### config.mk
export PLATFORM = asap7
export DESIGN_NAME = sim_seq_ctrl
export DESIGN_NICKNAME = d
export VERILOG_FILES = /design/src/rtl/sim_seq_pkg.sv /design/src/rtl/sim_seq_sat_cnt.sv /design/src/rtl/sim_seq_ctrl.sv
export SDC_FILE = /design/constraint.sdc
export NUM_CORES = 1
export LEC_CHECK = 0
export ABC_CLOCK_PERIOD_IN_PS = 650
export BUFFER_PORTS_ARGS = -buffer_cell BUFx2_ASAP7_75t_R
export CAP_MARGIN = 20
export CORE_UTILIZATION = 50
export CORNER = BC
export DETAILED_ROUTE_END_ITERATION = 10
export GPL_ROUTABILITY_DRIVEN = 0
export MAX_ROUTING_LAYER = M5
export PLACE_DENSITY = 0.77
export SYNTH_ARGS = -nofsm -noshare
export SYNTH_HDL_FRONTEND = slang
export SYNTH_SLANG_ARGS = --single-unit
export TNS_END_PERCENT = 10
### constraint.sdc
# times in ps, capacitances in fF
create_clock -name sim_seq_clk_ip -period 650 [get_ports sim_seq_clk_ip]
set_input_delay 130 -clock sim_seq_clk_ip [delete_from_list [all_inputs] [get_ports sim_seq_clk_ip]]
set_output_delay 130 -clock sim_seq_clk_ip [all_outputs]
set_load 0.5 [all_outputs]
### src/rtl/sim_seq_pkg.sv
// Shared types for the simulation sequencer: FSM state and finish-reason codes,
// plus the per-channel reset release threshold helper.
package sim_seq_pkg;

    typedef enum logic [1:0] {
        ST_RESET = 2'd0,
        ST_RUN   = 2'd1,
        ST_DRAIN = 2'd2,
        ST_DONE  = 2'd3
    } sim_seq_state_t;

    typedef enum logic [1:0] {
        RSN_NONE    = 2'd0,
        RSN_REQUEST = 2'd1,
        RSN_TIMEOUT = 2'd2,
        RSN_IDLE    = 2'd3
    } sim_seq_reason_t;

    function automatic int rst_threshold(int base, int stagger, int idx);
        return base + idx * stagger;
    endfunction

endpackage

### src/rtl/sim_seq_sat_cnt.sv
// Saturating up-counter. Clear restarts the count; if enable is also high the
// clearing cycle itself is counted, so the next value is 1 instead of 0.
module sim_seq_sat_cnt
    import sim_seq_pkg::*;
#(
    parameter int WIDTH = 8
) (
    input  logic             clk,
    input  logic             rst_n,
    input  logic             clr,
    input  logic             en,
    output logic [WIDTH-1:0] count
);

    always_ff @(posedge clk or negedge rst_n) begin
        if (!rst_n) begin
            count <= '0;
        end else if (clr) begin
            count <= en ? WIDTH'(1) : '0;
        end else if (en && (count != '1)) begin
            count <= count + WIDTH'(1);
        end
    end

endmodule

### src/rtl/sim_seq_ctrl.sv
// Simulation sequencer: staggered per-domain reset release, saturating cycle
// count, progress pulses and finish handling (request/timeout/idle) with drain.
module sim_seq_ctrl
    import sim_seq_pkg::*;
#(
    parameter int CHANNELS    = 4,
    parameter int CNT_W       = 32,
    parameter int FREQ_W      = 16,
    parameter int RST_BASE    = 5,
    parameter int RST_STAGGER = 2,
    parameter int DRAIN       = 16
) (
    input  logic                sim_seq_clk_ip,
    input  logic                sim_seq_rst_n_ip,
    input  logic [CNT_W-1:0]    sim_seq_timeout_ip,
    input  logic [CNT_W-1:0]    sim_seq_idle_lim_ip,
    input  logic [FREQ_W-1:0]   sim_seq_freq_ip,
    input  logic [CHANNELS-1:0] sim_seq_kick_ip,
    input  logic                sim_seq_finish_req_ip,
    output logic [CHANNELS-1:0] sim_seq_rst_n_op,
    output logic [CNT_W-1:0]    sim_seq_cycles_op,
    output logic                sim_seq_report_op,
    output logic [1:0]          sim_seq_state_op,
    output logic [1:0]          sim_seq_reason_op,
    output logic                sim_seq_done_op
);

    localparam int DRAIN_W = $clog2(DRAIN) + 1;

    if (DRAIN < 1) begin : g_bad_drain
        $error("sim_seq_ctrl: DRAIN must be at least 1");
    end
    if ((CHANNELS < 1) || (CHANNELS > 16)) begin : g_bad_channels
        $error("sim_seq_ctrl: CHANNELS must be in 1..16");
    end
    if (RST_BASE < 1) begin : g_bad_base
        $error("sim_seq_ctrl: RST_BASE must be at least 1");
    end

    sim_seq_state_t  state_q, state_d;
    sim_seq_reason_t reason_q, reason_d;

    logic [CNT_W-1:0]    cycles, cycles_plus, idle_cnt;
    logic [DRAIN_W-1:0]  drain_cnt;
    logic [FREQ_W-1:0]   period_cnt, period_pos, freq_q;
    logic [CHANNELS-1:0] rst_n_q, release_now;
    logic cyc_inc, any_kick, ev_req, ev_timeout, ev_idle, last_release;
    logic period_chg, period_wrap, period_clr, period_en;
    logic report_q, done_q;

    // The cycle count stops in DONE and at saturation; everything keyed to
    // "the edge at which cycles becomes X" uses this increment qualifier.
    assign cyc_inc     = (state_q != ST_DONE) && (cycles != '1);
    assign cycles_plus = cycles + CNT_W'(1);

    for (genvar i = 0; i < CHANNELS; i++) begin : g_release
        assign release_now[i] = cyc_inc &&
            (cycles_plus == CNT_W'(rst_threshold(RST_BASE, RST_STAGGER, i)));
    end
    assign last_release = release_now[CHANNELS-1];

    assign any_kick   = |sim_seq_kick_ip;
    assign ev_req     = sim_seq_finish_req_ip;
    assign ev_timeout = (sim_seq_timeout_ip != '0) && (cycles >= sim_seq_timeout_ip);
    assign ev_idle    = (state_q == ST_RUN) && (sim_seq_idle_lim_ip != '0) &&
                        (idle_cnt >= sim_seq_idle_lim_ip) && !any_kick;

    sim_seq_sat_cnt #(.WIDTH(CNT_W)) u_cycle_cnt (
        .clk   (sim_seq_clk_ip),
        .rst_n (sim_seq_rst_n_ip),
        .clr   (1'b0),
        .en    (cyc_inc),
        .count (cycles)
    );

    sim_seq_sat_cnt #(.WIDTH(CNT_W)) u_idle_cnt (
        .clk   (sim_seq_clk_ip),
        .rst_n (sim_seq_rst_n_ip),
        .clr   (any_kick || (state_q != ST_RUN)),
        .en    ((state_q == ST_RUN) && !any_kick),
        .count (idle_cnt)
    );

    sim_seq_sat_cnt #(.WIDTH(DRAIN_W)) u_drain_cnt (
        .clk   (sim_seq_clk_ip),
        .rst_n (sim_seq_rst_n_ip),
        .clr   (state_q != ST_DRAIN),
        .en    (state_q == ST_DRAIN),
        .count (drain_cnt)
    );

    // A freq change makes the current cycle position 0 of a fresh period.
    assign period_chg  = (sim_seq_freq_ip != freq_q);
    assign period_pos  = period_chg ? '0 : period_cnt;
    assign period_wrap = cyc_inc && (sim_seq_freq_ip != '0) &&
                         (period_pos == (sim_seq_freq_ip - FREQ_W'(1)));
    assign period_clr  = (sim_seq_freq_ip == '0) || (cyc_inc && (period_wrap || period_chg));
    assign period_en   = cyc_inc && (sim_seq_freq_ip != '0) && !period_wrap;

    sim_seq_sat_cnt #(.WIDTH(FREQ_W)) u_period_cnt (
        .clk   (sim_seq_clk_ip),
        .rst_n (sim_seq_rst_n_ip),
        .clr   (period_clr),
        .en    (period_en),
        .count (period_cnt)
    );

    always_comb begin
        state_d  = state_q;
        reason_d = reason_q;
        case (state_q)
            ST_RESET, ST_RUN: begin
                if (ev_req) begin
                    state_d  = ST_DRAIN;
                    reason_d = RSN_REQUEST;
                end else if (ev_timeout) begin
                    state_d  = ST_DRAIN;
                    reason_d = RSN_TIMEOUT;
                end else if (ev_idle) begin
                    state_d  = ST_DRAIN;
                    reason_d = RSN_IDLE;
                end else if ((state_q == ST_RESET) && last_release) begin
                    state_d = ST_RUN;
                end
            end
            ST_DRAIN: begin
                if (drain_cnt == DRAIN_W'(DRAIN - 1)) begin
                    state_d = ST_DONE;
                end
            end
            default: begin
            end
        endcase
    end

    always_ff @(posedge sim_seq_clk_ip or negedge sim_seq_rst_n_ip) begin
        if (!sim_seq_rst_n_ip) begin
            state_q  <= ST_RESET;
            reason_q <= RSN_NONE;
            rst_n_q  <= '0;
            report_q <= 1'b0;
            done_q   <= 1'b0;
            freq_q   <= '0;
        end else begin
            state_q  <= state_d;
            reason_q <= reason_d;
            rst_n_q  <= rst_n_q | release_now;
            report_q <= period_wrap && (state_d != ST_DONE);
            done_q   <= (state_d == ST_DONE);
            freq_q   <= sim_seq_freq_ip;
        end
    end

    assign sim_seq_rst_n_op  = rst_n_q;
    assign sim_seq_cycles_op = cycles;
    assign sim_seq_report_op = report_q;
    assign sim_seq_state_op  = state_q;
    assign sim_seq_reason_op = reason_q;
    assign sim_seq_done_op   = done_q;

endmodule
== After elaboration in Yosys (flattened, before gate mapping) ==
Cells that the tools add are included.

* Flip-flop bits (word level): 111
* Input port bits: 87
* Output and inout bits: 42

* Add/sub/neg operators: 5
* Magnitude comparators: 2
* Equality and inequality tests: 18
* Mux-type cells: 19
* Bitwise gates (word level): 1
* Reduce and logical (&&, ||, !) cells: 37

{| class="wikitable"
|+ Operators by type and width
! kind !! count
|-
| $add 32x1->32 const B || 2
|-
| $eq 32x3->1 const B || 2
|-
| $eq 32x4->1 const B || 2
|-
| $ge 32x32->1 || 2
|-
| $mux 32 || 2
|-
| $ne 32x32->1 const B || 2
|-
| $reduce_bool 32->1 || 2
|-
| $mux 16 || 3
|-
| $logic_and 1x1->1 || 20
|-
| $add 16x1->16 const B || 1
|-
| $eq 16x16->1 || 1
|-
| $logic_not 16->1 || 1
|-
| $mux 2 || 8
|-
| $ne 16x16->1 || 1
|-
| $ne 16x16->1 const B || 1
|-
| $reduce_bool 16->1 || 1
|-
| $sub 16x1->16 const B || 1
|-
| $mux 5 || 2
|-
| $ne 2x2->1 const B || 3
|-
| $reduce_bool 2->1 || 3
|-
| $add 5x1->5 const B || 1
|-
| $eq 5x4->1 const B || 1
|-
| $ne 5x5->1 const B || 1
|-
| $eq 2x2->1 const B || 2
|-
| other kinds (12) || 17
|}

== Logic depth before layout (Yosys ltp) ==
Gate-level depths: netlist of the first run.

* Depth in word-level cells: 11
* Depth in mapped cells: 12

== Hierarchy ==
A second synthesis of the first run with hierarchy kept.

* Cell total of the unflattened synthesis: 1174
* Area, all modules: 148.526 sq um

{| class="wikitable"
|+ By module, submodules not included
! module !! times used !! cells each !! area an instance (sq um)
|-
| sim_seq_ctrl || 1 || 598 || 69.168
|-
| sim_seq_sat_cnt at u_cycle_cnt ... || 2 || 222 || 30.443
|-
| sim_seq_sat_cnt at u_period_cnt || 1 || 103 || 14.347
|-
| sim_seq_sat_cnt at u_drain_cnt || 1 || 29 || 4.126
|}

== Least setup slack after synthesis of the first run ==
Ideal clock, no wire load.

* Path type: input to register
* From: in sim_seq_freq_ip[0]
* To: reg u_period_cnt.count[12]
* Data arrival time: 414.0 ps
* Slack: 230.0 ps
* Cell stages on the path: 12
* Cells stage by stage: BUFx6f -> OR4x2 -> OR4x1 -> XNOR2x1 -> OR4x1 -> OR4x1 -> AO211x2 -> OR5x1 -> BUFx6f -> OA21x2 -> BUFx6f -> OA211x2

* Word-level cells in the longest chain between the ends: 8

{| class="wikitable"
|+ Ends and longest elaborated chain
! item !! line !! RTL
|-
| start: declaration || sim_seq_ctrl.sv:17 || <nowiki>input logic [FREQ_W-1:0] sim_seq_freq_ip,</nowiki>
|-
| branches (longest 8 deep; another with $sub 16x1->16) || n/a ||
|-
| end signal: assignment || sim_seq_sat_cnt.sv:19 || <nowiki>count <= en ? WIDTH'(1) : '0;</nowiki>
|-
| end signal: assignment || sim_seq_sat_cnt.sv:21 || <nowiki>count <= count + WIDTH'(1);</nowiki>
|-
| end: declaration || sim_seq_sat_cnt.sv:12 || <nowiki>output logic [WIDTH-1:0] count</nowiki>
|}

Several ways; the timed one is not identified.
A chain may end at the register's enable or synchronous reset.

== Worst setup path after layout of the first run ==
* From: in sim_seq_freq_ip[0]
* To: reg u_period_cnt.count[5]

The elaborated chain is that of the path after synthesis.

==> out/metrics.yaml, run 1 <==
status: "completed"
path_clk_slew_ps: 25
synthArstFlopShare: 1.000
grt_overflow: 0
coreArea_um2: 229.4
cts-buffers-inserted: 9
critPathArrivalTime_ps: 497
cts_sinks: 111
ys_seq_area_frac: 0.3621
ctsHoldBuffers: 0
finalHoldViolations: 0
pwr-share-comb: 0.181
first_pass_iters: 3
wl_m4_um: 216
routed_via_density: 7.475
crit_chain: "BUFx2 -> OR4x2 -> OR4x1 -> XNOR2x1 -> OR4x1 -> OR4x1 -> AO211x2 -> OR5x1 -> NAND3x1 -> OA211x2"
drc: 0
cp.required_ps: 686
routed_wl_um: 2411
synth_area_per_cell_um2: 0.1388
drive_gt1_frac: 0.3781
yosysWarnings: 1
synth_cell_types: 41
end_kind: "flip-flop"
cpMaxStageDelayCell: "OR5x1"
initial_core_util: 0.5065
intPower_mw: 0.2357
worst_path_dominant_cell_family: "simple AND/OR/NAND/NOR gates"
worst_clock_skew_ps: 5.147
ios: 129
die_x_um: 17.24
hold_class: "reg -> reg"
final_util: 0.5801
drtIter0Drc: 216
clockBufferDepth: 2
grt_max_degree: 112
sequentialPowerShare: 0.434
die-height_um: 17.24
syn-cell-area_um2: 116.2
io_buffer_count: 128
synth-main-ff-cell: "DFFASRHQNx1"
post-route-min-period_ps: 460.6
crit_type: "in -> reg"
slew_headroom: 0.1449
diodes: 0
cts.htree.levels: 3
cts_tree: "done"
wire_per_inst_um: 2.061
n_fill_cell: 1242
row_count: 56
dieArea_um2: 297.4
root_buffer: "BUFx4"
synthCells: 837
min_period_over_period: 0.7086
crit_fanout: 27
grt_pass1_vias: 7913
dr_total_vias: 8746
holdWs_ps: 42.08
grtUsageTotal: 0.1268
hpwl_um: 1859
cts_setup_buffers: 0
ir_drop_mv: 1.647
p_leak_nw: 73.71
power_mw: 0.3625
m3_wirelength_um: 1143
ant_nets: 0
cp_num_buf_inv: 1
switching_share: 0.3496
cp_slowest_stage_delay_ps: 89
setup.worst_path.start_class: "primary input"
post_cts_resized: 0
p_sw_mw: 0.1268
tns_ps: 0
maxSlewViolCount: 0
grt_pass1_wl_um: 3891
area_growth_pct: 14.54
power_frac_clock: 0.385
finalNetCount: 1140
worstMarginPinSlew_ps: 273.6
clock_latency_ps: 53
drv_cap: 0
fmax_ghz: 2.171
wl_m2_um: 978
setup_viol: 0
rsz0062_at_grt: "no"
path_common_cell: "OR4x1"
synth_seq_cells: 111
p_per_area_nw_per_um2: 2724
==> placed cells by master, fill, tap and decap left out, types with 7 or more instances in the layout <==
master and count:
XOR2x2 25, OR5x1 22, AO21x1 39, OA22x2 10, NAND2x1 36, AND4x1 19, NOR2x1 23, AO22x1 7
BUFx2 129, OR3x1 55, DFFASRHQNx1 111, AOI21x1 10, OR4x1 41, OR2x2 42, MAJx2 13, XNOR2x2 65
BUFx4 9, OA211x2 20, OAI21x1 23, INVx1 84, AND2x2 47, TIEHIx1 111, OA21x2 24, AND3x1 42
==> sequential cells by signal (all words and copies together) (netlist names) <==
name	count
freq_q	16
sim_seq_done_op	1
sim_seq_reason_op	2
sim_seq_report_op	1
sim_seq_rst_n_op	4
sim_seq_state_op	2
u_cycle_cnt.count	32
u_drain_cnt.count	5
u_idle_cnt.count	32
u_period_cnt.count	16
==> cells by family (layout without fill, tap and decap cells) <==
family / after synthesis / in the layout / share of synthesized area
adders and majority gates: 13 / 13 / 0.01468
buffers and inverters: 118 / 229 / 0.05496
other: 1 / 111 / 0.0003764
and+or+nand+nor: 341 / 341 / 0.2759
AOI/OAI and AO/OA: 161 / 161 / 0.1647
xor gates and xnor gates: 92 / 92 / 0.1272
DFF: 111 / 111 / 0.3621
==> metal layers <==
metal / part of all wire / GRT usage
M2: 0.41 / 0.2488
M3: 0.47 / 0.1868
M4: 0.090 / 0.01569
M5: 0.030 / 0.02719
M6: 0 / -
M7: 0 / -
==> power groups by stage <==
stage	Combinational [mW]	Clock (mW)	Sequential, mW
after floorplan	0.0367	0	0.162
after global routing	0.0688	0.149	0.158
after detailed placement	0.0652	0	0.163
final	0.0658	0.139	0.157
after global placement	0.0649	0	0.163
after CTS	0.0654	0.142	0.157
==> area by class of cell <==
class,instances,area (um2),share of cell area
multi-input cells,607,67.69,0.5086
flip-flops and latches,111,42.08,0.3161
repair buffers,129,9.477,0.07120
tie cells,111,4.855,0.03648
inverters,84,3.674,0.02760
well taps,112,3.266,0.02454
clock buffers,11,1.166,0.008763
clock inverters,5,0.8894,0.006682
==> worst paths after layout <==
check	slack, ps	cells after the start	end	startpoint
min	42	1	sim_seq_reason_op[1]	sim_seq_reason_op[1]
max	189	10	u_period_cnt.count[5]	sim_seq_freq_ip[0]
max in group asynchronous	472	2	u_period_cnt.count[8]	sim_seq_rst_n_ip
min in group asynchronous	88	2	freq_q[8]	sim_seq_rst_n_ip
min reg2reg	42	1	sim_seq_reason_op[1]	sim_seq_reason_op[1]
max reg2reg	258	9	u_period_cnt.count[5]	freq_q[1]
==> cells in the mapped netlist (all sizes together) (2+ instances only) <==
master     count  area, um2
AOI22          2     0.2916
OA21          24      2.449
OR3           55      4.811
XNOR2         67      10.77
OA31           4     0.8748
OAI21         23      2.683
NAND2         36      3.149
OR4           42      4.301
OAI22          5     0.7290
AO32           3     0.3499
AND4          19      1.939
INV           84      3.674
OR5           22      2.566
AND5           6     0.6998
AO22           7     0.9185
OR2           42      3.674
NAND3          3     0.4811
AO221          3     0.4374
NOR2          23      2.012
DFFASRHQN    111      42.08
AND3          42      3.674
NOR3           4     0.6415
AOI211         6      1.050
AO21          39      3.412
AND2          47      4.112
OA22          10      1.458
XOR2          25      4.010
BUF           34      2.712
MAJ           13      1.706
OA211         20      2.333
AOI21         10      1.166
==> metrics by stage <==
stage,area (um2),worst slack [ps],std cells
3_5_place_dp,131.0,144.5,1154
2_1_floorplan,121.0,230.0,947
4_1_cts,133.1,196.7,1170
6_report,133.1,189.4,1170
5_1_grt,133.1,182.9,1170
3_3_place_gp,131.0,149.2,1154
Note: power is estimated with default switching activity, not from simulation.
==> inputs of run 2 (changes only) <==
ABC_CLOCK_PERIOD_IN_PS = 445   (was 650)
clock period = 445 ps   (was 650 ps; I/O delays follow)
==> out/metrics.yaml, run 2 (synthesized netlist as in run 1, its figures left out) <==
p_leak_nw: 74.35  # +0.86%
post_cts_resized: 0  # unchanged
root_buffer: "BUFx4"
dp_slack_ps: 27.87  # -116.7 ps
clockBufferDepth: 2  # unchanged
end_kind: "flip-flop"
post-route-min-period_ps: 371.1
stdcell_area_um2: 133.7  # +0.43%
dr_total_vias: 8809  # +0.72%
multiInputGateArea_um2: 67.69  # unchanged
seq_area_um2: 42.08  # unchanged
ctsHoldBuffers: 0  # unchanged
coreArea_um2: 229.4  # unchanged
cts_sinks: 111  # unchanged
power_frac_clock: 0.389  # +0.004
min_period_over_period: 0.8338
clock_latency_ps: 55  # +2 ps
top_regs: "u_cycle_cnt.count (32), u_idle_cnt.count (32)"
cp.required_ps: 482  # -204 ps
fmax_ghz: 2.695
pwr-share-comb: 0.180  # about the same
wl_m4_um: 217  # +0.46%
p_sw_mw: 0.1951  # +54%
finalHoldViolations: 0  # unchanged
grt_overflow: 0  # unchanged
area_growth_pct: 15.03
maxSlewViolCount: 0  # unchanged
drv_cap: 0  # unchanged
die_x_um: 17.24  # unchanged
slew_headroom: 0.5941  # +0.4492
io_buffer_count: 128  # unchanged
setup.worst_path.start_class: "flip-flop"
tns_ps: 0  # unchanged
m3_wirelength_um: 1152  # +0.79%
layout_setup_ws_ps: 73.95  # -115.4 ps
grt_pass1_wl_um: 3898  # +0.18%
diodes: 0  # unchanged
n_fill_cell: 1250  # +0.64%
drive_gt1_frac: 0.3804  # +0.002342
hold_class: "in -> reg"
cts_tree: "done"
row_count: 56  # unchanged
crit_type: "reg -> reg"
cts-buffers-inserted: 9  # unchanged
final_cell_mix: "BUFx2, DFFASRHQNx1, TIEHIx1, INVx1, XNOR2x2"
wl_m2_um: 969  # -0.92%
ios: 129  # unchanged
worst_clock_skew_ps: 8.170  # +3.023 ps
grt_max_degree: 44  # -61%
ant_nets: 0  # unchanged
worstRegToRegCells: 9  # unchanged
status: "completed"
crit_fanout: 13  # -52%
sequentialPowerShare: 0.431  # -0.003
path_clk_slew_ps: 26  # about the same
initial_core_util: 0.5065  # unchanged
rsz0062_at_grt: "no"
intPower_mw: 0.3380  # +43%
ir_drop_mv: 1.486  # -9.8%
drtIter0Drc: 279  # +29%
setup_viol: 0  # unchanged
drc: 0  # unchanged
cts.htree.levels: 3  # unchanged
finalNetCount: 1144  # +0.35%
switching_share: 0.3660  # +0.01630
p_per_area_nw_per_um2: 3989  # +46%
grt_pass1_vias: 7958  # +0.57%
routed_via_density: 7.503  # +0.38%
worstMarginPinSlew_ps: 129.9  # -143.7 ps
die-height_um: 17.24  # unchanged
dieArea_um2: 297.4  # unchanged
wire_per_inst_um: 2.052  # -0.42%
first_pass_iters: 4  # +1
hpwl_um: 1908  # +2.6%
hold_depth: 1  # unchanged
routed_wl_um: 2409  # about the same
cts_setup_buffers: 0  # unchanged
layout_commonest_cell: "BUFx2"
critPathArrivalTime_ps: 408  # -89 ps
grtUsageTotal: 0.1276  # +0.0007235
placed_cell_area_um2: 131.4  # +0.27%
==> run 2: cell types whose count changed in the layout (fill, tap and decap cells not counted), sizes merged <==
cell	previous run	this run
CKINVDC	2	3
INV	87	88
BUF	140	142
==> run 2: layout make-up <==
cell class | count | share of cell area
multi-input combinational | 607 | 0.5064
sequential | 111 | 0.3148
timing repair buffer | 133 | 0.07352
tie | 111 | 0.03632
inverter | 84 | 0.02749
tap | 112 | 0.02443
clock inverter | 7 | 0.01014
clock buffer | 9 | 0.006872
==> run 2: worst paths after layout <==
path / start / endpoint / slack (ps)
setup / recovery: u_cycle_cnt.count[0] / u_cycle_cnt.count[11] / 74
hold / removal: sim_seq_freq_ip[15] / freq_q[15] / 35
setup reg to reg: u_cycle_cnt.count[0] / u_cycle_cnt.count[11] / 74
hold reg to reg: sim_seq_reason_op[0] / sim_seq_reason_op[0] / 41
max in group asynchronous: sim_seq_rst_n_ip / u_cycle_cnt.count[11] / 301
min in group asynchronous: sim_seq_rst_n_ip / freq_q[8] / 46
==> run 2: power groups by stage <==
| stage | clock (mW) | sequential [mW] | combinational, mW |
|---|---|---|---|
| 2_1_floorplan | 0 | 0.237 | 0.0535 |
| 3_3_place_gp | 0 | 0.237 | 0.0949 |
| 3_5_place_dp | 0 | 0.237 | 0.0952 |
| 4_1_cts | 0.210 | 0.230 | 0.0956 |
| 5_1_grt | 0.220 | 0.230 | 0.100 |
| 6_report | 0.207 | 0.230 | 0.0962 |
==> run 2: per-stage QoR <==
stage | utilization | hold WS, ps | instances | total power [mW]
2_1_floorplan | - | 38.00 | 947 | 0.2907
3_3_place_gp | 0.5727 | 41.46 | 1158 | 0.3323
3_5_place_dp | 0.5727 | 41.43 | 1158 | 0.3326
4_1_cts | 0.5826 | 34.42 | 1174 | 0.5352
5_1_grt | 0.5826 | 31.74 | 1174 | 0.5502
6_report | 0.5826 | 35.42 | 1174 | 0.5332
==> run 2: worst max-delay path, stage by stage, from the launching register on <==
cell         delay [ps]
DFFASRHQNx1          66
OR4x1                41
OR5x1                51
NOR3x1               29
AND2x2               25
AO32x1               52
BUFx3                28
OR4x1                23
OR3x1                19
AND2x2               16
==> run 2: routing by layer <==
metal	GRT usage	vias up	share of wire
M1	-	3281	-
M5	0.02394	0	0.029
M3	0.1881	566	0.48
M2	0.2510	4892	0.40
M6	-	0	0
M7	-	-	0
M4	0.01778	70	0.090
==> inputs of run 3 (changes only) <==
ABC_CLOCK_PERIOD_IN_PS = 380   (was 445)
clock period = 380 ps   (was 445 ps; I/O delays follow)
==> out/metrics.yaml, run 3 (synthesized netlist as in run 1, its figures left out) <==
ctsHoldBuffers: 0  # unchanged
drc: 0  # unchanged
clockBufferDepth: 2  # unchanged
drive_gt1_frac: 0.3935  # +0.01313
rsz0062_at_grt: "no"
die-height_um: 17.24  # unchanged
grt_overflow: 0  # unchanged
dieArea_um2: 297.4  # unchanged
clock_latency_ps: 51  # -4 ps
area_growth_pct: 16.62
dp_slack_ps: 3.545  # -24.33 ps
n_fill_cell: 1263  # +1.0%
finalHoldViolations: 0  # unchanged
routed_wl_um: 2408  # about the same
setup.worst_path.start_class: "flip-flop"
wire_per_inst_um: 2.012  # -2.0%
grt_pass1_wl_um: 3895  # about the same
hpwl_um: 1924  # +0.85%
ios: 129  # unchanged
grt_max_degree: 48  # +9.1%
path_clk_slew_ps: 24  # -2 ps
worst_clock_skew_ps: 4.614  # -3.556 ps
root_buffer: "BUFx4"
min-delay-start: "sim_seq_freq_ip[7]"
finalNetCount: 1168  # +2.1%
io_buffer_count: 128  # unchanged
hold_class: "in -> reg"
routed_via_density: 7.324  # -2.4%
dr_total_vias: 8767  # -0.48%
cts_sinks: 111  # unchanged
rr_startpoint: "u_period_cnt.count[3]"
cts_tree: "done"
tns_ps: 0  # unchanged
die_x_um: 17.24  # unchanged
fmax_ghz: 2.929  # +8.7%
top_regs: "u_cycle_cnt.count (32), u_idle_cnt.count (32)"
worstRegToRegCells: 8  # -1
slew_headroom: 0.5018  # -0.09220
crit_fanout: 14  # +1
setup_viol: 0  # unchanged
status: "completed"
maxSlewViolCount: 0  # unchanged
ant_nets: 0  # unchanged
cp-startpoint: "u_period_cnt.count[3]"
holdWs_ps: 24.32  # -11.10 ps
p_leak_nw: 77.61  # +4.4%
crit_type: "reg -> reg"
cts.htree.levels: 3  # unchanged
final_cell_mix: "BUFx2, DFFASRHQNx1, TIEHIx1, INVx1, XNOR2x2"
post_cts_resized: 0  # unchanged
dp_cells: 1182  # +2.1%
final_util: 0.5907  # +0.008071
end_kind: "flip-flop"
cts_setup_buffers: 0  # unchanged
coreArea_um2: 229.4  # unchanged
grt_pass1_vias: 8027  # +0.87%
p_per_area_nw_per_um2: 4789  # +20%
layout_setup_ws_ps: 38.60  # -35.35 ps
critPathArrivalTime_ps: 378  # -30 ps
initial_core_util: 0.5065  # unchanged
min_period_over_period: 0.8984  # +0.06461
power_mw: 0.6490  # +22%
multiInputGateArea_um2: 67.69  # unchanged
drtIter0Drc: 241  # -14%
cts-buffers-inserted: 9  # unchanged
placed_cell_area_um2: 133.6  # +1.7%
seq_area_um2: 42.08  # unchanged
layout_commonest_cell: "BUFx2"
cp.required_ps: 416  # -66 ps
grtUsageTotal: 0.1276  # about the same
drv_cap: 0  # unchanged
post-route-min-period_ps: 341.4  # -29.65 ps
hold_depth: 1  # unchanged
first_pass_iters: 4  # unchanged
row_count: 56  # unchanged
stdcell_count: 1197  # +2.0%
stdcell_area_um2: 135.5  # +1.4%
ir_drop_mv: 1.847  # +24%
worstMarginPinSlew_ps: 159.4  # +29.50 ps
diodes: 0  # unchanged
==> run 3: path summary, 6_finish.rpt <==
check	end	slack [ps]
min in group asynchronous	freq_q[10]	54
max in group asynchronous	sim_seq_rst_n_op[1]	241
min reg2reg	sim_seq_reason_op[1]	41
min	freq_q[7]	24
max	u_period_cnt.count[5]	39
max reg2reg	u_period_cnt.count[5]	39
==> run 3: area by class of cell <==
type,count,area share
tie,111,0.03583
timing repair buffer,157,0.08887
tap,112,0.02410
clock inverter,1,0.0007531
inverter,84,0.02711
sequential,111,0.3105
multi-input combinational,607,0.4995
clock buffer,14,0.01334
==> run 3: per-layer routing <==
| layer | vias to the layer above | global-route usage | wire length [um] |
|---|---|---|---|
| M5 | 0 | 0.02408 | 63 |
| M7 | - | - | 0 |
| M3 | 537 | 0.1958 | 1173 |
| M4 | 66 | 0.01451 | 215 |
| M6 | 0 | - | 0 |
| M1 | 3327 | - | - |
| M2 | 4837 | 0.2443 | 955 |
==> run 3: worst max-delay path, stage by stage (launching register included) <==
cell and delay, ps:
DFFASRHQNx1 55, OR5x1 42, OR4x1 31, OR3x1 27, OR4x1 33, OR2x2 20, OR3x1 47, NAND3x1 42
OA211x2 27
==> run 3: where the power goes <==
group          total, mW  internal (mW)  leakage, nW  switching (mW)
sequential         0.269          0.267         11.7         0.00175
combinational      0.116         0.0560         64.4          0.0601
clock              0.264          0.122         1.57           0.142
